===== src/rtl/uart_word_tx.sv =====
// Pops 32-bit words from the receive FIFO and sends each one LSB byte first through uart_send.
// Optional checksum byte: define UART_WORD_TX_CHECKSUM_EN.
module uart_word_tx #(
  parameter int DATA_WIDTH   = 32,
  parameter int CNT_WIDTH    = 6,
  parameter int BUSY_TIMEOUT = 16
) (
  input  logic                  sys_clk,
  input  logic                  sys_rst_n,
  input  logic [CNT_WIDTH-1:0]  fifo_count,
  input  logic [DATA_WIDTH-1:0] fifo_dout,
  output logic                  rd_en,
  input  logic                  uart_tx_busy,
  output logic                  uart_en,
  output logic [7:0]            uart_din,
  output logic                  tx_active,
  output logic [15:0]           words_sent
);

  localparam int NBYTES = DATA_WIDTH / 8;
`ifdef UART_WORD_TX_CHECKSUM_EN
  localparam int NSLOTS = NBYTES + 1;
`else
  localparam int NSLOTS = NBYTES;
`endif
  localparam int IDX_W = (NSLOTS > 1) ? $clog2(NSLOTS) : 1;
  localparam int TMO_W = $clog2(BUSY_TIMEOUT) + 1;
  localparam logic [IDX_W-1:0] LAST_IDX = IDX_W'(NSLOTS - 1);
  localparam logic [TMO_W-1:0] TMO_LAST = TMO_W'(BUSY_TIMEOUT - 1);

  typedef enum logic [2:0] {
    IDLE, POP, LATCH, LOAD, STROBE, WAIT_HI, WAIT_LO, NEXT
  } state_t;

  state_t                  state_reg, state_next;
  logic [DATA_WIDTH-1:0]   word_reg;
  logic [IDX_W-1:0]        idx_reg;
  logic [TMO_W-1:0]        tmo_reg;
  logic [7:0]              byte_sel;

  // Byte mux; the slot past the last data byte carries the XOR checksum when enabled.
  always_comb begin
`ifdef UART_WORD_TX_CHECKSUM_EN
    logic [7:0] csum;
    csum = '0;
    for (int i = 0; i < NBYTES; i++) csum = csum ^ word_reg[8*i +: 8];
    byte_sel = csum;
`else
    byte_sel = '0;
`endif
    for (int i = 0; i < NBYTES; i++) begin
      if (idx_reg == IDX_W'(i)) byte_sel = word_reg[8*i +: 8];
    end
  end

  always_comb begin
    state_next = state_reg;
    rd_en      = 1'b0;
    uart_en    = 1'b0;
    case (state_reg)
      IDLE:    if (fifo_count != '0 && !uart_tx_busy) state_next = POP;
      POP: begin
        rd_en      = 1'b1;
        state_next = LATCH;
      end
      LATCH:   state_next = LOAD;
      LOAD:    state_next = STROBE;
      STROBE: begin
        uart_en    = 1'b1;
        state_next = WAIT_HI;
      end
      // A sender that never raises busy must not hang the word forever.
      WAIT_HI: if (uart_tx_busy || tmo_reg == TMO_LAST) state_next = WAIT_LO;
      WAIT_LO: if (!uart_tx_busy) state_next = NEXT;
      NEXT:    state_next = (idx_reg == LAST_IDX) ? IDLE : LOAD;
      default: state_next = IDLE;
    endcase
  end

  always_ff @(posedge sys_clk or negedge sys_rst_n) begin
    if (!sys_rst_n) begin
      state_reg  <= IDLE;
      tx_active  <= 1'b0;
      word_reg   <= '0;
      idx_reg    <= '0;
      tmo_reg    <= '0;
      uart_din   <= '0;
      words_sent <= '0;
    end else begin
      state_reg <= state_next;
      tx_active <= (state_next != IDLE);
      case (state_reg)
        LATCH: begin
          word_reg <= fifo_dout;
          idx_reg  <= '0;
        end
        LOAD:    uart_din <= byte_sel;
        STROBE:  tmo_reg <= '0;
        WAIT_HI: if (!uart_tx_busy && tmo_reg != TMO_LAST) tmo_reg <= tmo_reg + 1'b1;
        NEXT: begin
          if (idx_reg == LAST_IDX) words_sent <= words_sent + 16'd1;
          else                     idx_reg    <= idx_reg + 1'b1;
        end
        default: ;
      endcase
    end
  end

endmodule


===== config.mk =====
export PLATFORM = asap7
export DESIGN_NAME = uart_word_tx
export DESIGN_NICKNAME = d
export VERILOG_FILES = /design/src/rtl/uart_word_tx.sv
export SDC_FILE = /design/constraint.sdc
export NUM_CORES = 1
export LEC_CHECK = 0
export BUFFER_PORTS_ARGS = -buffer_cell BUFx2_ASAP7_75t_R
export CORE_MARGIN = 2
export CORE_UTILIZATION = 55
export CORNER = TC
export CTS_CLUSTER_DIAMETER = 30
export DETAILED_ROUTE_END_ITERATION = 8
export PLACE_DENSITY_LB_ADDON = 0.2
export SETUP_SLACK_MARGIN = 5.0
export SLEW_MARGIN = 20
export SYNTH_ARGS = -nofsm -noshare
export SYNTH_HDL_FRONTEND = slang
export SYNTH_SLANG_ARGS = --single-unit

===== constraint.sdc =====
# times in ps, capacitances in fF
create_clock -name sys_clk -period 580 [get_ports sys_clk]
set_input_delay 87 -clock sys_clk [delete_from_list [all_inputs] [get_ports sys_clk]]
set_output_delay 87 -clock sys_clk [all_outputs]
set_load 1 [all_outputs]

==> out/metrics.cfg, run 1 <==
[run_status]
outcome=completed

[route]
routed_wirelength_um=934
via_per_inst=6.29
drc=0
drt_iter0_markers=101
drt-m2-wl_um=349
num_vias=3315
wl_per_cell_um=1.77
route.antenna.remaining_nets=0
dr.pass1.iters=4
m4_length_um=112
m3WireLength_um=429

[worst_setup_path]
required_ps=627
critPathKind=flop to flop
critPathCaptureType=flop
cp-start-kind=flop
worst_ep_arrival_time_ps=430
cp_max_fo=15

[clock_network]
cts.repair.resized=0
cts_hold_buf=0
post_cts.repair.setup_buffers=0
clock_sinks=67
cts_tree=done
clk_pin_slew_ps=34
cts_buffers=9
root_buffer=BUFx2
htreeDepth=3
clk_path_buf_depth=2
clock_latency_ps=63

[finish]
postLayoutCoreUtil_pct=69.6
final_common_cell=BUFx2
synthToLayoutAreaGrowth_pct=22.5
fin_nets=495
most-common-layout-cells=BUFx2 (76), DFFASRHQNx1 (67), TIEHIx1 (67)
largest_register_ffs=32
seq_area_um2=25.4
multiInputGateArea_um2=20.7
nFillCells=472
num_antenna_cells=0
layout-drive-gt1-share_pct=30.9

[timing]
period_minus_slack_ps=383
relSlewSlack_pct=58.0
worstMarginPinSlew_ps=134
rsz0062_at_grt=no
slew_viol_final=0
fmax_mhz=2610
skew_ps=5.77
whs_ps=34.6
hold_violations=0
setup_viol=0
layout_worst_path_cycle_share_pct=66.1
setup_tns_ps=0

[global_routing]
grt_pass1_vias=3085
grt_max_degree=43
grt_overflow=0
grt_first_pass_wirelength_um=1510
grtUsageTotal_pct=6.44

[pwr]
p_per_area_mw_per_mm2=10400
leakage_uw=0.0390
p_switching_uw=228
clkPwrFrac_pct=15.7
pwr-share-seq_pct=41.3
peakVddDrop_uv=3180
p_int_uw=392
switching_share_pct=36.8
combPwrFrac_pct=42.9

[placed_design]
post-dp-hpwl_um=724
place_congestion=0.557
port_buffers=67

[logic_synthesis]
yosys_warnings=1
netlist.area_leader.share_pct=52.1
synthAdderAreaFrac_pct=0
synth-compound-area-share_pct=17.4
yosys-top-cells-area=DFFASRHQNx1 (52%), AO21x1 (5.0%), NAND2x1 (4.3%)
synthSimpleGateAreaFrac_pct=20.8
synth_area_leader_cell=DFFASRHQNx1
synth-xor-area-share_pct=4.40
mappedNetlistArea_um2=48.7
ys_seq_elements=67
yosysSeqAreaShare_pct=52.1
synth.distinct_cells=25
synth.avg_cell_area_um2=0.153
synth_comb_area_leader=simple AND/OR/NAND/NOR gates
synth_cells=319

[floorplanning]
die_w_um=13.4
num_rows=34
die_height_um=13.4
die_area_um2=180
io_pins=68
start_util_pct=56.8
core_area_um2=85.8

[hold_path]
hold_class=primary input to asynchronous set/reset pin

[job]
drv_cap=0

[worst max-delay path, stage by stage, from the launching register on]
cell and delay (ps):
DFFASRHQNx1 113, OR5x1 72, OR5x1 90, OR5x1 59, XNOR2x2 30
[path summary, 6_finish.rpt]
| kind | startpoint | to | slack, ps | cells after the start |
|---|---|---|---|---|
| min in group sys_clk | fifo_dout[1] | word_reg[1] | 38 | 2 |
| hold reg to reg | tmo_reg[3] | tmo_reg[3] | 61 | 1 |
| setup / recovery | state_reg[1] | words_sent[13] | 197 | 4 |
| setup reg to reg | state_reg[1] | words_sent[13] | 197 | 4 |
| max in group asynchronous | sys_rst_n | word_reg[6] | 424 | 2 |
| hold / removal | sys_rst_n | words_sent[14] | 35 | 1 |
[metrics by stage]
stage | power (uW) | worst slack, ps | std cells | instance area (um2)
global placement | 518 | 210 | 509 | 57.6
floorplan | 482 | 276 | 385 | 51.6
global route | 644 | 188 | 527 | 59.7
finish | 620 | 197 | 527 | 59.7
CTS | 621 | 198 | 527 | 59.7
detailed placement | 527 | 207 | 511 | 57.9
[routing by layer]
layer  part of all wire [%]  GRT usage [%]  vias up
M1                        -              -     1275
M2                       37           15.3     1777
M3                       46           11.4      216
M4                       12           2.62       47
M5                      4.6           2.51        0
M6                        0              0        0
M7                        0              0        -
[synthesized netlist by cell type]
master        n
OR5x1         6
OA211x2       4
OAI21x1       9
DFFASRHQNx1  67
XNOR2x2       9
OR4x1         8
NOR2x1       24
AOI21x1      11
OR3x1        13
BUFx2        12
AOI221x1      1
INVx1        33
AND2x2       22
OA21x2       17
XNOR2x1       4
AO32x1        1
AND3x1       12
TIEHIx1       1
OR2x2         2
AND5x1        1
AO221x1       8
BUFx6f        1
BUFx3         1
AO21x1       28
NAND2x1      24
[power groups by stage]
stage	combinational (uW)	clock [uW]	sequential [uW]
after floorplan	244	0	237
after global placement	259	0	259
after detailed placement	267	0	259
after CTS	267	98.2	256
after global routing	281	102	260
final	266	97.6	256
[cells by family (layout without fill, tap and decap cells)]
| kind of cell | Yosys count | count (layout) |
|---|---|---|
| flops | 67 | 67 |
| compound gates | 79 | 79 |
| simple gates | 112 | 112 |
| other cells | 1 | 67 |
| xor+xnor | 13 | 13 |
| buf+inv | 47 | 121 |
[final cells by class]
class / count / share of cell area (%)
well taps: 68 / 3.32
clock buffers: 14 / 2.71
inverters: 33 / 2.42
multi-input cells: 204 / 34.7
clock inverters: 2 / 0.244
repair buffers: 72 / 9.11
flip-flops and latches: 67 / 42.6
tie cells: 67 / 4.91
(Power assumes the default switching activity.)
==> run 2: changes to the inputs <==
CORE_UTILIZATION = 51   (was 55)
clock period = 320 ps   (was 580 ps; I/O delays follow)
==> out/metrics.cfg, run 2 (synthesis results as in run 1) <==
[run_status]
outcome=completed

[worst_setup_path]
crit_start=state_reg[2]
rr_startpoint=state_reg[2]
cp-start-kind=flop
cp_max_fo=11
critPathKind=flop to flop
r2r_slack_ps=13
cp_slowest_cell=OR5x1
required_ps=366
max_stage_delay_ps=81
critPathCaptureType=flop
cp_common_cell=OR5x1
cp_cell_sequence=OR5x1 -> OR5x1 -> OR5x1 -> XNOR2x2
worst_ep_arrival_time_ps=353

[floorplanning]
die_height_um=13.8
die_w_um=13.8
io_pins=68
num_rows=35
start_util_pct=53.0
core_area_um2=91.9
die_area_um2=190

[hold_path]
hp-start=fifo_count[5]
hold_class=primary input to flop

[clock_network]
clk_path_buf_depth=2
clock_sinks=67
clock_latency_ps=63
htreeDepth=3
cts_tree=done
root_buffer=BUFx2
cts_buffers=9
post_cts.repair.setup_buffers=0
clk_pin_slew_ps=35

[finish]
most-common-layout-cells=BUFx2 (111), DFFASRHQNx1 (67), TIEHIx1 (67)
fin_nets=533
layout-drive-gt1-share_pct=36.4
finalNonFillerCells=567
nFillCells=464
synthToLayoutAreaGrowth_pct=27.7
num_antenna_cells=0
fin_area_um2=62.2
final_common_cell=BUFx2
largest_register_ffs=32

[pwr]
p_per_area_mw_per_mm2=17800
p_int_uw=691
p_switching_uw=417
pwr-share-seq_pct=38.4
combPwrFrac_pct=48.0
leakage_uw=0.0411
switching_share_pct=37.6
peakVddDrop_uv=5170
clkPwrFrac_pct=13.6

[job]
drv_cap=0

[route]
drt-m2-wl_um=370
drc=0
num_vias=3453
m3WireLength_um=450
dr.pass1.iters=4
via_per_inst=6.09
highest_layer=M5
route.antenna.remaining_nets=0
wl_per_cell_um=1.68
routed_wirelength_um=955
m4_length_um=96
drt_iter0_markers=109

[timing]
setup_viol=0
relSlewSlack_pct=60.7
hold_violations=0
skew_ps=5.88
whs_ps=10.5
worstMarginPinSlew_ps=126
setup_tns_ps=0
layout_worst_path_cycle_share_pct=96.0
slew_viol_final=0
rsz0062_at_grt=no
period_minus_slack_ps=307
fmax_mhz=3260

[global_routing]
grt_overflow=0
grt_max_degree=41
grtUsageTotal_pct=6.23
grt_first_pass_wirelength_um=1580
grt_pass1_vias=3229

[placed_design]
port_buffers=67
place_area_um2=58.4
place_congestion=0.563
dp.cells=518
post-dp-hpwl_um=702

[run 2: cell type report]
type / instances / area (um2) / share of cell area (%)
flip-flops and latches: 67 / 25.4 / 40.8
inverters: 33 / 1.46 / 2.34
tie cells: 67 / 2.93 / 4.71
repair buffers: 110 / 8.22 / 13.2
clock buffers: 13 / 1.18 / 1.90
well taps: 70 / 2.04 / 3.28
multi-input cells: 204 / 20.7 / 33.3
clock inverters: 3 / 0.248 / 0.398
[run 2: layer usage]
metal	track usage, %	vias to the layer above
M7	0	-
M6	0	0
M5	2.14	0
M4	2.64	45
M3	11.5	202
M2	14.4	1854
M1	-	1352
[run 2: worst max-delay path: cells and delay by family, from the launching register on]
kind,cells,cell delay [ps]
xor gates and xnor gates,1,31
DFF,1,66
and+or+nand+nor,3,192
[run 2: final timing paths]
check,to,depth (start not counted)
min in group asynchronous,words_sent[9],2
worst min register to register,tmo_reg[3],1
worst max register to register,words_sent[13],4
worst min-delay path,state_reg[0],3
worst max-delay path,words_sent[13],4
max in group asynchronous,word_reg[1],3
[run 2: what timing repair did]
item / CTS / global route
gates resized for setup: 0 / 1
hold buffers: 24 / 9
endpoints found under the setup margin: 0 / 1
endpoints found under the hold margin: 25 / 9
[run 2: power by group through the flow]
| stage | sequential (uW) | clock (uW) | combinational [uW] |
|---|---|---|---|
| final | 426 | 151 | 532 |
| after global placement | 432 | 0 | 519 |
| after CTS | 426 | 151 | 531 |
| after floorplan | 430 | 0 | 442 |
| after detailed placement | 433 | 0 | 525 |
| after global routing | 433 | 162 | 562 |
[run 2: stage by stage]
stage	setup slack [ps]	power, uW	utilization [%]
2_1_floorplan	16.3	873	-
3_3_place_gp	24.9	951	63.5
3_5_place_dp	21.7	958	63.5
4_1_cts	13.0	1110	67.0
5_1_grt	6.40	1160	67.7
6_report	12.8	1110	67.7
==> run 3: changes to the inputs <==
ABC_AREA = 1   (was unset)
==> out/metrics.cfg, run 3 <==
[global_routing]
grt_use_m2_pct=13.7
grt_overflow=0
grt_first_pass_wirelength_um=1580
grt_max_degree=36
grtUsageTotal_pct=6.24
grt-busiest-layer=M2
use_m4_pct=2.07
use_m3_pct=11.8
grt_pass1_vias=3231

[worst_setup_path]
r2r_slack_ps=40
path_buf_inv=2
crit_start=state_reg[2]
critPathKind=flop to output port
rr_startpoint=idx_reg[0]
cp_cell_sequence=BUFx3 -> AND3x1 -> BUFx2
required_ps=272
critPathCaptureType=output port
worst_ep_arrival_time_ps=253
cp-start-kind=flop
cp.depth=3
timing.rr.end=words_sent[12]
critPathTopFamily=flip-flops
endpoint=rd_en
reg2regPathDepth=6
cp_max_fo=18
max_stage_delay_ps=90
cp_slowest_cell=DFFASRHQNx1

[floorplanning]
die_area_um2=197
start_util_pct=53.0
io_pins=68
num_rows=36
die_height_um=14.0
core_area_um2=96.6
die_w_um=14.0

[timing]
worstMarginPinSlew_ps=151
hold_violations=0
fmax_mhz=3320
setup_tns_ps=0
setup_viol=0
relSlewSlack_pct=52.8
fin_ws_ps=18.6
slew_viol_final=0
period_minus_slack_ps=301
layout_worst_path_cycle_share_pct=94.2
rsz0062_at_grt=no
skew_ps=5.74

[clock_network]
htreeDepth=3
cts_buffers=9
clk_path_buf_depth=2
post_cts.repair.setup_buffers=0
root_buffer=BUFx2
cts.repair.resized=0
clock_latency_ps=63
cts_hold_buf=6
clock_sinks=67
cts_tree=done
clk_pin_slew_ps=30

[finish]
most-common-layout-cells=BUFx2 (95), DFFASRHQNx1 (67), TIEHIx1 (67)
fin_nets=537
synthToLayoutAreaGrowth_pct=23.2
layout-drive-gt1-share_pct=29.1
final_common_cell=BUFx2
num_antenna_cells=0
largest_register_ffs=32

[route]
drc=0
routed_wirelength_um=982
num_vias=3505
wl_per_cell_um=1.71
dr.pass1.iters=4
drt_iter0_markers=129
via_per_inst=6.12
route.antenna.remaining_nets=0

[logic_synthesis]
yosys-top-cells-area=DFFASRHQNx1 (50%), AO21x1 (8.2%), NOR2x1 (6.5%)
synth_top_cells_by_count=DFFASRHQNx1 (67), INVx1 (51), AO21x1 (48)
yosys_warnings=1
ys_seq_elements=67
synth_cells=343
mappedNetlistArea_um2=51.2
yosysSeqAreaShare_pct=49.6
yosys.cell_count.top_type=DFFASRHQNx1
netlist.area_leader.share_pct=49.6
synth.avg_cell_area_um2=0.149
synthFlopType=DFFASRHQNx1
synth.distinct_cells=32
synth_area_leader_cell=DFFASRHQNx1
synthArstFlopShare_pct=100

[pwr]
leakage_uw=0.0414
peakVddDrop_uv=6230
p_per_area_mw_per_mm2=17300

[run_status]
outcome=completed

[placed_design]
port_buffers=67
place_congestion=0.554
post-dp-hpwl_um=750
pre_cts_ws_ps=42.3

[job]
drv_cap=0

[hold_path]
hold_class=primary input to asynchronous set/reset pin

## run 3: report_power, final
| part | internal [uW] | total [uW] | leakage (uW) | switching [uW] |
|---|---|---|---|---|
| logic | 225 | 495 | 0.0284 | 270 |
| clock network | 83.9 | 168 | 0.00191 | 83.8 |
| registers | 355 | 428 | 0.0111 | 72.8 |
| total | 664 | 1090 | 0.0414 | 427 |
## run 3: layer usage
metal,routed length [um],vias up
M5,63,0
M1,-,1350
M7,0,-
M6,0,0
M3,475,194
M4,80,51
M2,362,1910
## run 3: worst min-delay path by stage
stage	to	from	cells past startpoint	slack, ps
floorplan	idx_reg[0]	sys_rst_n	0	27
global placement	tmo_reg[4]	tmo_reg[4]	1	55
detailed placement	tmo_reg[4]	tmo_reg[4]	1	55
CTS	word_reg[4]	fifo_dout[4]	2	0.05
global route	word_reg[6]	sys_rst_n	1	4
finish	word_reg[6]	sys_rst_n	1	4
## run 3: cell families after synthesis
| logic type | share of synthesized area (%) |
|---|---|
| flops | 49.6 |
| simple gates | 20.4 |
| other cells | 0.0854 |
| xor+xnor | 4.10 |
| compound gates | 17.9 |
| buf+inv | 7.94 |
## run 3: area by class of cell
type	instances	area [um2]
tie cells	67	2.93
repair buffers	89	6.69
fillers	544	33.5
clock buffers	16	1.63
flip-flops and latches	67	25.4
inverters	56	2.65
multi-input cells	206	21.7
well taps	72	2.10
## run 3: through the flow
step | power (uW) | instance area, um2 | std cells | hold slack (ps) | util (%)
final | 1090 | 63.1 | 573 | 4.02 | 65.3
after global routing | 1140 | 63.1 | 573 | 4.12 | 65.3
after CTS | 1090 | 62.4 | 563 | 0.0522 | 64.6
after detailed placement | 927 | 60.3 | 541 | 54.9 | 62.4
after global placement | 922 | 60.3 | 541 | 55.2 | 62.4
after floorplan | 857 | 54.1 | 409 | 26.8 | -
